`src/rtl/proc_loader.sv`:
```
// proc_loader: command-driven serial loader and run sequencer for the tiny
// processor. Host commands (ILOAD, DLOAD, RUN) are queued in a small FIFO.
// Each load is shifted out as a 12-bit frame {data, addr}, LSB first, under
// the matching chip select. Each RUN raises en until the processor reports
// done, so the program executes exactly once.
//
// Ports:
//   clk, rst          clock, synchronous active-high reset
//   cmd_valid_in      host command valid
//   cmd_ready_out     FIFO not full
//   cmd_kind_in       0=ILOAD 1=DLOAD 2=RUN 3=reserved (dropped)
//   cmd_addr_in       cache address for loads
//   cmd_data_in       cache data for loads
//   csi_out, csd_out  instruction / data chip selects, active low
//   mosi_out          serial data
//   en_out            processor run enable
//   done_in           processor done/idle flag
//   busy_out          FSM active or FIFO non-empty
//   run_done_out      one-cycle pulse after a RUN completes
//   timeout_out       sticky watchdog flag
//
// Optional feature: define PROC_LOADER_TIMEOUT_EN to enable the run watchdog
// (TIMEOUT cycles) and the ABORT state. Otherwise timeout_out is tied low.
module proc_loader #(
    parameter int unsigned FIFO_DEPTH = 4,
    parameter int unsigned GAP_CYCLES = 2,
    parameter int unsigned TIMEOUT    = 255
) (
    input  logic       clk,
    input  logic       rst,
    input  logic       cmd_valid_in,
    output logic       cmd_ready_out,
    input  logic [1:0] cmd_kind_in,
    input  logic [3:0] cmd_addr_in,
    input  logic [7:0] cmd_data_in,
    output logic       csi_out,
    output logic       csd_out,
    output logic       mosi_out,
    output logic       en_out,
    input  logic       done_in,
    output logic       busy_out,
    output logic       run_done_out,
    output logic       timeout_out
);
    localparam int PW = (FIFO_DEPTH > 1) ? $clog2(FIFO_DEPTH) : 1;
    localparam int CW = PW + 1;
    localparam int GW = $clog2(GAP_CYCLES + 1);

    localparam logic [1:0] K_ILOAD = 2'd0;
    localparam logic [1:0] K_DLOAD = 2'd1;
    localparam logic [1:0] K_RUN   = 2'd2;

    typedef struct packed {
        logic [1:0] kind;
        logic [3:0] addr;
        logic [7:0] data;
    } cmd_t;

    typedef enum logic [2:0] {
        S_IDLE, S_SHIFT, S_GAP, S_RUN_REQ, S_RUN_WAIT
`ifdef PROC_LOADER_TIMEOUT_EN
        , S_ABORT
`endif
    } state_t;

    state_t         state_q, state_d;
    cmd_t           mem_q [FIFO_DEPTH];
    logic [PW-1:0]  wr_ptr_q, wr_ptr_d, rd_ptr_q, rd_ptr_d;
    logic [CW-1:0]  count_q, count_d;
    cmd_t           cur_q, cur_d;
    logic [3:0]     bit_q, bit_d;
    logic [GW-1:0]  gap_q, gap_d;
    logic           run_done_q, run_done_d;
    logic           push, pop;
    logic [11:0]    frame;

`ifdef PROC_LOADER_TIMEOUT_EN
    logic [7:0]     tmo_q, tmo_d;
    logic           timeout_q, timeout_d;
    logic           tmo_hit;
    assign tmo_hit     = (tmo_q == 8'(TIMEOUT));
    assign timeout_out = timeout_q;
`else
    logic [7:0]     unused_timeout;
    assign unused_timeout = 8'(TIMEOUT);
    assign timeout_out    = 1'b0;
`endif

    assign cmd_ready_out = (count_q != CW'(FIFO_DEPTH));
    assign busy_out      = (state_q != S_IDLE) || (count_q != '0);
    assign run_done_out  = run_done_q;
    assign push          = cmd_valid_in && cmd_ready_out;
    assign frame         = {cur_q.data, cur_q.addr};

    always_comb begin
        state_d    = state_q;
        cur_d      = cur_q;
        bit_d      = bit_q;
        gap_d      = gap_q;
        run_done_d = 1'b0;
        pop        = 1'b0;
        csi_out    = 1'b1;
        csd_out    = 1'b1;
        mosi_out   = 1'b0;
        en_out     = 1'b0;
`ifdef PROC_LOADER_TIMEOUT_EN
        tmo_d      = tmo_q;
        timeout_d  = timeout_q;
`endif
        case (state_q)
            S_IDLE: begin
                if (count_q != '0) begin
                    pop   = 1'b1;
                    cur_d = mem_q[rd_ptr_q];
                    case (mem_q[rd_ptr_q].kind)
                        K_ILOAD, K_DLOAD: begin
                            state_d = S_SHIFT;
                            bit_d   = 4'd0;
                        end
                        K_RUN: begin
                            state_d = S_RUN_REQ;
`ifdef PROC_LOADER_TIMEOUT_EN
                            tmo_d     = 8'd0;
                            timeout_d = 1'b0;
`endif
                        end
                        default: ; // reserved kind: dropped on pop
                    endcase
                end
            end
            S_SHIFT: begin
                csi_out  = (cur_q.kind != K_ILOAD);
                csd_out  = (cur_q.kind != K_DLOAD);
                mosi_out = frame[bit_q];
                if (bit_q == 4'd11) begin
                    state_d = S_GAP;
                    gap_d   = '0;
                end else begin
                    bit_d = bit_q + 4'd1;
                end
            end
            S_GAP: begin
                if (gap_q == GW'(GAP_CYCLES - 1)) state_d = S_IDLE;
                else                              gap_d   = gap_q + 1'b1;
            end
            S_RUN_REQ: begin
                en_out = 1'b1;
                if (!done_in) state_d = S_RUN_WAIT;
`ifdef PROC_LOADER_TIMEOUT_EN
                tmo_d = tmo_q + 8'd1;
                if (tmo_hit) begin
                    en_out    = 1'b0;
                    timeout_d = 1'b1;
                    state_d   = S_ABORT;
                end
`endif
            end
            S_RUN_WAIT: begin
                // en drops combinationally with done so the processor never
                // sees en high while idle and cannot start a second pass.
                en_out = ~done_in;
                if (done_in) begin
                    state_d    = S_IDLE;
                    run_done_d = 1'b1;
                end
`ifdef PROC_LOADER_TIMEOUT_EN
                tmo_d = tmo_q + 8'd1;
                if (tmo_hit) begin
                    en_out     = 1'b0;
                    timeout_d  = 1'b1;
                    run_done_d = 1'b0;
                    state_d    = S_ABORT;
                end
`endif
            end
`ifdef PROC_LOADER_TIMEOUT_EN
            S_ABORT: begin
                if (done_in) state_d = S_IDLE;
            end
`endif
            default: state_d = S_IDLE;
        endcase

        wr_ptr_d = push ? wr_ptr_q + 1'b1 : wr_ptr_q;
        rd_ptr_d = pop  ? rd_ptr_q + 1'b1 : rd_ptr_q;
        count_d  = count_q + CW'(push) - CW'(pop);
    end

    // FIFO storage needs no reset: count_q gates every read.
    always_ff @(posedge clk) begin
        if (push) mem_q[wr_ptr_q] <= {cmd_kind_in, cmd_addr_in, cmd_data_in};
    end

    always_ff @(posedge clk) begin
        if (rst) begin
            state_q    <= S_IDLE;
            wr_ptr_q   <= '0;
            rd_ptr_q   <= '0;
            count_q    <= '0;
            cur_q      <= '0;
            bit_q      <= '0;
            gap_q      <= '0;
            run_done_q <= 1'b0;
`ifdef PROC_LOADER_TIMEOUT_EN
            tmo_q      <= '0;
            timeout_q  <= 1'b0;
`endif
        end else begin
            state_q    <= state_d;
            wr_ptr_q   <= wr_ptr_d;
            rd_ptr_q   <= rd_ptr_d;
            count_q    <= count_d;
            cur_q      <= cur_d;
            bit_q      <= bit_d;
            gap_q      <= gap_d;
            run_done_q <= run_done_d;
`ifdef PROC_LOADER_TIMEOUT_EN
            tmo_q      <= tmo_d;
            timeout_q  <= timeout_d;
`endif
        end
    end
endmodule

```
`config.mk`:
```
export PLATFORM = ihp-sg13g2
export DESIGN_NAME = proc_loader
export DESIGN_NICKNAME = d
export VERILOG_FILES = /design/src/rtl/proc_loader.sv
export SDC_FILE = /design/constraint.sdc
export NUM_CORES = 1
export LEC_CHECK = 0
export ABC_AREA = 1
export BUFFER_PORTS_ARGS = -buffer_cell sg13g2_buf_2
export CAP_MARGIN = 10
export CORE_MARGIN = 17
export CORE_UTILIZATION = 40
export CTS_BUF_LIST = sg13g2_buf_8
export DETAILED_ROUTE_END_ITERATION = 8
export SLEW_MARGIN = 20
export SYNTH_ARGS = -nofsm -noshare
export SYNTH_HDL_FRONTEND = slang
export SYNTH_SLANG_ARGS = --single-unit
```
`constraint.sdc`:
```
create_clock -name clk -period 1.3 [get_ports clk]
set_input_delay 0.325 -clock clk [delete_from_list [all_inputs] [get_ports clk]]
set_output_delay 0.325 -clock clk [all_outputs]
set_load 0.02 [all_outputs]
```
==> results of run 1 <==
power breakdown:
group	total, mW	switching (mW)	internal, mW
Sequential	5.75	0.435	5.32
Combinational	2.55	1.44	1.10
Clock	1.66	0.693	0.968
Total	9.96	2.57	7.39
cells by family (layout without fill, tap and decap cells):
family | count (synthesis) | in the layout | synth area share, %
AOI/OAI and AO/OA | 136 | 136 | 16.22
xor gates and xnor gates | 3 | 3 | 0.5588
buffers and inverters | 78 | 157 | 6.939
DFF | 89 | 89 | 55.95
muxes | 12 | 12 | 2.794
other | 2 | 90 | 0.1863
and+or+nand+nor | 161 | 161 | 17.35
final cells by class:
cell class / instances / share of cell area [%]
Multi-Input combinational cell: 312 / 31.17
Tie cell: 90 / 7.009
Inverter: 53 / 3.232
Clock inverter: 7 / 0.4089
Clock buffer: 17 / 4.303
Timing Repair Buffer: 80 / 6.970
Sequential cell: 89 / 46.90
worst min path at each step:
| stage | startpoint | to | slack [ns] | depth (start not counted) |
|---|---|---|---|---|
| finish | done_in | run_done_out | 0.28 | 2 |
| global route | done_in | run_done_out | 0.26 | 2 |
| CTS | done_in | run_done_out | 0.26 | 2 |
| global placement | gap_q[1] | gap_q[1] | 0.27 | 2 |
| detailed placement | gap_q[1] | gap_q[1] | 0.27 | 2 |
| floorplan | gap_q[1] | gap_q[1] | 0.26 | 2 |
state kept, by name (all words and copies together) (netlist names), named ones only:
register,cells
mem_q,56
count_q,3
state_q,3
cur_q,14
bit_q,4
run_done_out,1
rd_ptr_q,2
gap_q,2
wr_ptr_q,2
timing repair:
action	CTS	global route
setup endpoints to repair	4	6
setup buffers	5	5
resized for setup	9	7
pin swaps	2	1
critical path: stages, from the launching register on:
cell	delay, ns
dfrbpq_2	0.22
inv_2	0.06
a21oi_1	0.09
o21ai_1	0.06
nand3_1	0.04
nand4_1	0.12
a21oi_2	0.09
buf_2	0.11
metal layers:
layer,global-route usage (%),up-vias
Metal1,-,1906
Metal2,15.36,1503
Metal3,9.632,54
Metal5,0,-
Metal4,0,0
metrics by stage:
step / setup WS (ns) / utilization [%] / setup TNS [ns] / instances / area [um2]
6_report: -0.05102 / 49.20 / -0.05102 / 648 / 9319
5_1_grt: -0.1262 / 49.20 / -0.1811 / 648 / 9319
4_1_cts: -0.05678 / 48.85 / -0.05678 / 643 / 9253
3_5_place_dp: 0.09087 / 46.23 / 0 / 614 / 8756
3_3_place_gp: 0.1030 / 46.23 / 0 / 614 / 8756
2_1_floorplan: 0.1728 / - / 0 / 569 / 8432
layout by cell type (no fill, tap or decap), types with 8 or more instances in the layout:
master / n
a21oi_1: 42
a22oi_1: 12
buf_1: 48
buf_2: 30
buf_8: 17
dfrbpq_1: 83
inv_1: 55
mux2_1: 12
nand2_1: 86
nand2b_1: 20
nand3_1: 13
nor2_1: 8
o21ai_1: 79
tiehi: 89
==> metrics.yaml, run 1 <==
status:
  status: "complete, but fails checks"
  violations: "max-fanout violations, negative setup slack"
critical_path:
  r2r_slack_ns: 0.10
  crit_start: "bit_q[0]"
  crit_fanout: 5
  crit_type: "reg2out"
  arrival_ns: 1.03
  r2r_end: "count_q[2]"
  reg2reg_from: "state_q[0]"
  cp.required_ns: 0.98
  end_kind: "output pin"
  startpoint_type: "flop"
  cp-endpoint: "mosi_out"
  ff2ff_path_depth: 10
timing:
  setup_slack_ns: -0.05102
  rsz0062_at_grt: "yes"
  worst_pin_slew_ns: 0.2062
  max_freq_mhz: 740.2
  finalMaxSlewViolations: 0
  hold_viol: 0
  finalCritPeriodShare_pct: 103.9
  fin_skew_ns: 0.006606
  slew_headroom_pct: 91.78
  setup_viol_count_final: 1
  drv_fanout: 1
  whs_ns: 0.2758
  fin_crit_ns: 1.351
final_layout:
  register_area_mm2: 0.004371
  syn_to_final_growth_pct: 19.58
  layout-drive-gt1-share_pct: 11.88
  final.fill_count: 1114
  multiInputGateArea_mm2: 0.002905
  n_antenna_cell: 0
  nNetsFinal: 661
yosys:
  yosys_warnings: 1
  syn_avg_cell_area_um2: 16.20
  synthTopCellsByCount: "89 x dfrbpq_1, 86 x nand2_1, 79 x o21ai_1, 51 x inv_1, 43 x a21oi_1"
  ys_seq_area_share_pct: 55.95
  syn_inst: 481
  synth_ff_type: "dfrbpq_1"
  synth_top_area_share_pct: 55.95
  synth_area_mm2: 0.007793
  yosysMostFrequentCell: "dfrbpq_1"
  synth-seq-cells: 89
  synth.area.top_cells: "dfrbpq_1 56%, o21ai_1 9.2%, nand2_1 8.0%"
  synth_top_area_cell: "dfrbpq_1"
  synth_cell_types: 30
place:
  numPortBuffers: 24
  routabilityCongestion: 0.4585
  dp_hpwl_um: 9932
global_routing:
  grt_pass1_wl_um: 21310
  grt_pass1_vias: 3602
  grt_antenna_before_repair: 0
  grt_overflow: 0
  grt_max_degree: 17
  grtUsageTotal_pct: 6.077
power:
  ir_drop_uv: 10100
  power.density_mw_per_mm2: 1069
  p_leak_nw: 642.8
  power_mw: 9.960
die:
  start_util_pct: 41.14
  rows: 36
  die-area_mm2: 0.03013
  die_x_um: 173.6
  ios: 26
  die-height_um: 173.6
  core_mm2: 0.01894
  tap_cells: 0
clock_network:
  numClockSinks: 89
  clockBufferDepth: 2
  cts_buffers: 17
  h-tree-depth: 4
  path_clk_slew_ns: 0.03
  cts_tree: "done"
  root_buffer: "buf_8"
  clock_latency_ns: 0.23
  postCtsHoldBufs: 0
drt:
  wl_metal2_um: 7101
  vias: 3463
  vias_per_cell: 5.344
  dr_wl_metal3_um: 5591
  detail-route-antenna-nets: 0
  dr_wl_metal4_um: 293
  first_pass_iters: 4
  drt_iter0_drc: 126
  routed_wl_um: 12990
  remaining_drc_errors: 0
  wl_per_cell_um: 20.04
  top_layer: "Metal4"
hold_path:
  hold_class: "in2reg"
run:
  maxCapViolCount: 0
(Power assumes the default switching activity.)
==> inputs of run 2 (changes only) <==
--- a/config.mk
+++ b/config.mk
@@ -12,6 +12,7 @@
 export CORE_UTILIZATION = 40
 export CTS_BUF_LIST = sg13g2_buf_8
 export DETAILED_ROUTE_END_ITERATION = 8
+export SETUP_SLACK_MARGIN = 0.15
 export SLEW_MARGIN = 20
 export SYNTH_ARGS = -nofsm -noshare
 export SYNTH_HDL_FRONTEND = slang
==> run 2 against run 1 <==
The flow still finishes with violations (max-fanout violations, negative setup slack); via count grew 0.72%; fmax is 0.13% lower; flip-flop and latch count is the same; clock skew about the same; critical path depth unchanged; clock-buffer cell count unchanged; critical endpoint unchanged; largest cell class unchanged.
==> metrics.yaml, run 2 (synthesis gave the netlist of run 1 again) <==
final_layout:
  layout_commonest_cell: "tiehi"
  final.fill_count: 1105
  layout_common_cells: "89 x tiehi, 82 x nand2_1, 80 x dfrbpq_1"
  layout-drive-gt1-share_pct: 15.89
  top_register: "mem_q"
  largest_reg_flops: 56
  design_area_mm2: 0.009549
  syn_to_final_growth_pct: 22.54
  n_antenna_cell: 0
  nNetsFinal: 674
  register_area_mm2: 0.004376
  reg.largest.list: "mem_q (56), cur_q (14), bit_q (4)"
  multiInputGateArea_mm2: 0.002932
  final_util_pct: 50.41
timing:
  rsz0062_at_grt: "yes"
  fin_crit_ns: 1.353
  drv_fanout: 1
  setup_slack_ns: -0.05281
  fin_skew_ns: 0.006593
  slew_headroom_pct: 91.70
  setup_viol_count_final: 1
  finalMaxSlewViolations: 0
  hold_viol: 0
  finalCritPeriodShare_pct: 104.1
  tns_ns: -0.05281
  worst_pin_slew_ns: 0.2082
  max_freq_mhz: 739.2
power:
  switching_share_pct: 25.86
  power_frac_clock_pct: 16.3
  p_int_mw: 7.581
  p_comb_share_pct: 27.3
  power.density_mw_per_mm2: 1071
  p_leak_nw: 630.9
  pwr-share-seq_pct: 56.4
  switching_power_mw: 2.645
  power_mw: 10.23
  ir_drop_uv: 10490
critical_path:
  arrival_ns: 1.03
  crit_type: "reg2out"
  cp.required_ns: 0.98
  r2r_slack_ns: 0.14
  crit_fanout: 5
  end_kind: "output pin"
  startpoint_type: "flop"
global_routing:
  grt_pass1_wl_um: 21340
  grt_overflow: 0
  grtUsageTotal_pct: 6.090
  grt_max_degree: 17
  grt_pass1_vias: 3594
  grt_antenna_before_repair: 0
die:
  tap_cells: 0
  start_util_pct: 41.14
  rows: 36
  die_x_um: 173.6
  die-area_mm2: 0.03013
  die-height_um: 173.6
  ios: 26
  core_mm2: 0.01894
hold_path:
  hold_class: "in2reg"
drt:
  routed_wl_um: 13290
  first_pass_iters: 4
  remaining_drc_errors: 0
  drt_iter0_drc: 124
  wl_per_cell_um: 20.10
  detail-route-antenna-nets: 0
  vias_per_cell: 5.277
  vias: 3488
clock_network:
  numClockSinks: 89
  cts_buffers: 17
  postCtsHoldBufs: 0
  cts_tree: "done"
  clock_latency_ns: 0.23
  path_clk_slew_ns: 0.03
  root_buffer: "buf_8"
  h-tree-depth: 4
  clockBufferDepth: 2
place:
  place_area_mm2: 0.008756
  numPortBuffers: 24
  dp_hpwl_um: 9932
  dp_slack_ns: 0.09087
  routabilityCongestion: 0.4585
status:
  violations: "max-fanout violations, negative setup slack"
  status: "complete, but fails checks"
run:
  maxCapViolCount: 0
run 2: changes by cell type in the layout (fill, tap and decap cells not counted), moves of 2 or more:
| cell | before | now |
|---|---|---|
| buf_1 | 48 | 45 |
| buf_2 | 30 | 36 |
| buf_4 | 2 | 10 |
| buf_8 | 17 | 19 |
| dfrbpq_1 | 83 | 80 |
| dfrbpq_2 | 6 | 9 |
| nand2_1 | 86 | 82 |
| nand2_2 | 5 | 9 |
| nor2b_1 | 4 | 2 |
| nor2b_2 | 0 | 2 |
run 2: cell type report:
type | instances | area share [%]
clock buffer | 17 | 4.199
clock inverter | 7 | 0.3990
multi-input combinational | 312 | 30.70
inverter | 53 | 3.173
sequential | 89 | 45.83
timing repair buffer | 93 | 8.854
tie | 90 | 6.840
run 2: layer usage:
layer	GRT usage [%]	vias to the layer above	routed length [um]
Metal1	-	1923	-
Metal2	15.39	1506	7210
Metal3	9.655	59	5619
Metal4	0	0	459
Metal5	0	-	0
run 2: per-stage QoR:
step	instances	hold slack (ns)
2_1_floorplan	569	0.2558
3_3_place_gp	614	0.2681
3_5_place_dp	614	0.2669
4_1_cts	644	0.2630
5_1_grt	661	0.2574
6_report	661	0.2749
run 2: power groups by stage:
stage                     clock network, mW  logic, mW  registers (mW)
after global routing                   1.80       3.15            5.86
final                                  1.66       2.80            5.77
after global placement                    0       2.42            5.76
after floorplan                           0       1.89            5.63
after detailed placement                  0       2.48            5.78
after CTS                              1.69       2.57            5.77
run 2: final timing paths:
kind / start / end / cells after the start
setup reg to reg: count_q[1] / count_q[2] / 10
hold reg to reg: gap_q[1] / gap_q[1] / 2
hold / removal: done_in / run_done_out / 2
setup / recovery: bit_q[0] / mosi_out / 7
run 2: worst max-delay path, cell delays in order (launching register included):
cell	delay (ns)
dfrbpq_2	0.22
inv_2	0.06
a21oi_1	0.09
o21ai_1	0.06
nand3_1	0.04
nand4_1	0.12
a21oi_2	0.09
buf_2	0.11
run 2: repair_timing:
action | in CTS | in global routing
setup buffers | 6 | 17
setup endpoints to repair | 18 | 59
pin swaps | 5 | 8
gates cloned | 0 | 0
resized for setup | 21 | 29
==> inputs of run 3 (changes only) <==
--- a/config.mk
+++ b/config.mk
@@ -9,8 +9,8 @@
 export BUFFER_PORTS_ARGS = -buffer_cell sg13g2_buf_2
 export CAP_MARGIN = 10
 export CORE_MARGIN = 17
-export CORE_UTILIZATION = 40
-export CTS_BUF_LIST = sg13g2_buf_8
+export CORE_UTILIZATION = 30
+export CTS_CLUSTER_DIAMETER = 80
 export DETAILED_ROUTE_END_ITERATION = 8
 export SETUP_SLACK_MARGIN = 0.15
 export SLEW_MARGIN = 20
==> run 3 against run 2 <==
Highest routed layer is now Metal5; die area is 26% higher; sequential share of layout area is 1.3 points lower; hold slack worse by 0.068 ns; the run still ends with max-fanout violations, negative setup slack unresolved; via count is 1.1% lower; clock-buffer cell count stayed put; worst setup slack worse by 0.022 ns; largest power group unchanged; design area is 2.9% higher; total power is 9.9% higher.
==> metrics.yaml, run 3 (synthesis gave the netlist of run 1 again) <==
status:
  status: "complete, but fails checks"
  violations: "max-fanout violations, negative setup slack"
clock_network:
  h-tree-depth: 4
  clock_latency_ns: 0.30
  cts_tree: "done"
  postCtsHoldBufs: 0
  numClockSinks: 89
  root_buffer: "buf_8"
  path_clk_slew_ns: 0.03
  cts_buffers: 17
  clockBufferDepth: 2
critical_path:
  crit_start: "bit_q[0]"
  cp.required_ns: 0.98
  crit_fanout: 5
  end_kind: "output pin"
  arrival_ns: 1.05
  crit_type: "reg2out"
  reg2reg_from: "state_q[0]"
  startpoint_type: "flop"
timing:
  setup_viol_count_final: 1
  hold_viol: 0
  finalMaxSlewViolations: 0
  whs_ns: 0.2067
  worst_pin_slew_ns: 0.2212
  fin_skew_ns: 0.01101
  max_freq_mhz: 727.2
  fin_crit_ns: 1.375
  finalCritPeriodShare_pct: 105.8
  drv_fanout: 1
  slew_headroom_pct: 91.18
  rsz0062_at_grt: "yes"
  setup_slack_ns: -0.07515
  tns_ns: -0.07515
final_layout:
  nNetsFinal: 665
  reg.largest.list: "mem_q (56), cur_q (14), bit_q (4)"
  layout-drive-gt1-share_pct: 16.56
  top_register: "mem_q"
  final.fill_count: 1625
  register_area_mm2: 0.004376
  syn_to_final_growth_pct: 26.03
  multiInputGateArea_mm2: 0.002928
  n_antenna_cell: 0
  layout_commonest_cell: "tiehi"
  largest_reg_flops: 56
  layout_common_cells: "89 x tiehi, 80 x dfrbpq_1, 79 x o21ai_1, 79 x nand2_1, 53 x inv_1"
drt:
  routed_wl_um: 13050
  dr_wl_metal3_um: 6095
  drt_iter0_drc: 214
  first_pass_iters: 4
  wl_per_cell_um: 20.02
  wl_metal2_um: 6814
  dr_wl_metal4_um: 133
  detail-route-antenna-nets: 0
  vias: 3449
  remaining_drc_errors: 0
  vias_per_cell: 5.290
power:
  pwr-share-seq_pct: 51.3
  switching_share_pct: 24.55
  p_comb_share_pct: 24.8
  ir_drop_uv: 22370
  p_leak_nw: 1029
  switching_power_mw: 2.760
  power.density_mw_per_mm2: 1145
  p_int_mw: 8.482
  power_frac_clock_pct: 24.0
die:
  tap_cells: 0
  rows: 42
  die-area_mm2: 0.03809
  ios: 26
  core_mm2: 0.02553
  die-height_um: 195.2
  start_util_pct: 30.53
  die_x_um: 195.2
global_routing:
  grt_max_degree: 17
  grt_antenna_before_repair: 0
  grtUsageTotal_pct: 4.833
  grt_overflow: 0
  grt_pass1_wl_um: 21590
  grt_pass1_vias: 3667
run:
  maxCapViolCount: 0
hold_path:
  hold_class: "in2reg"
  min_from: "done_in"
place:
  numPortBuffers: 24
  routabilityCongestion: 0.4598
  dp_hpwl_um: 9629
-- run 3: cell types whose count changed in the layout (fill, tap and decap cells not counted), sizes merged --
| cell | delta |
|---|---|
| buf | -9 |
-- run 3: stage by stage --
stage                     power, mW  setup WS, ns  utilization [%]  instances  instance area (um2)
final                         11.24      -0.07515            38.47        652                 9821
after global routing          11.88       -0.1897            38.47        652                 9821
after CTS                     11.10      -0.09562            37.74        642                 9634
after detailed placement      8.222        0.1011            34.07        606                 8696
after global placement        8.170        0.1270            34.07        606                 8696
after floorplan               7.519        0.1728                -        569                 8432
-- run 3: layout make-up --
class | count | area share, %
clock inverter | 7 | 0.3880
sequential | 89 | 44.56
timing repair buffer | 84 | 7.815
clock buffer | 17 | 7.630
inverter | 53 | 3.141
tie | 90 | 6.651
multi-input combinational | 312 | 29.82
-- run 3: path summary, 6_finish.rpt --
path / to / slack [ns] / cells past startpoint
max: mosi_out / -0.08 / 7
min: run_done_out / 0.21 / 2
min reg2reg: gap_q[1] / 0.28 / 2
max reg2reg: bit_q[3] / 0.19 / 11
-- run 3: power by group through the flow --
stage                     logic, mW  registers (mW)  clock network [mW]
after CTS                      2.58            5.77                2.75
after global routing           3.15            5.86                2.87
after detailed placement       2.44            5.78                   0
after floorplan                1.89            5.63                   0
after global placement         2.40            5.77                   0
final                          2.79            5.76                2.69
-- run 3: per-layer routing --
| layer | part of all wire (%) | vias up | track usage [%] |
|---|---|---|---|
| Metal5 | 0.061 | - | 0 |
| Metal4 | 1.0 | 2 | 0 |
| Metal3 | 47 | 42 | 8.351 |
| Metal2 | 52 | 1498 | 11.29 |
| Metal1 | - | 1907 | - |
-- run 3: repair_timing --
action / in CTS / in global routing
setup buffers: 12 / 10
setup endpoints to repair: 39 / 76
hold endpoints to repair: 0 / 0
pin swaps: 4 / 9
resized for setup: 19 / 33
-- run 3: critical path, stage by stage, from the launching register on --
cell and delay [ns]:
dfrbpq_2 0.21, inv_2 0.05, a21oi_1 0.07, o21ai_1 0.06, nand3_1 0.05, nand4_1 0.09
a21oi_1 0.10, buf_2 0.12
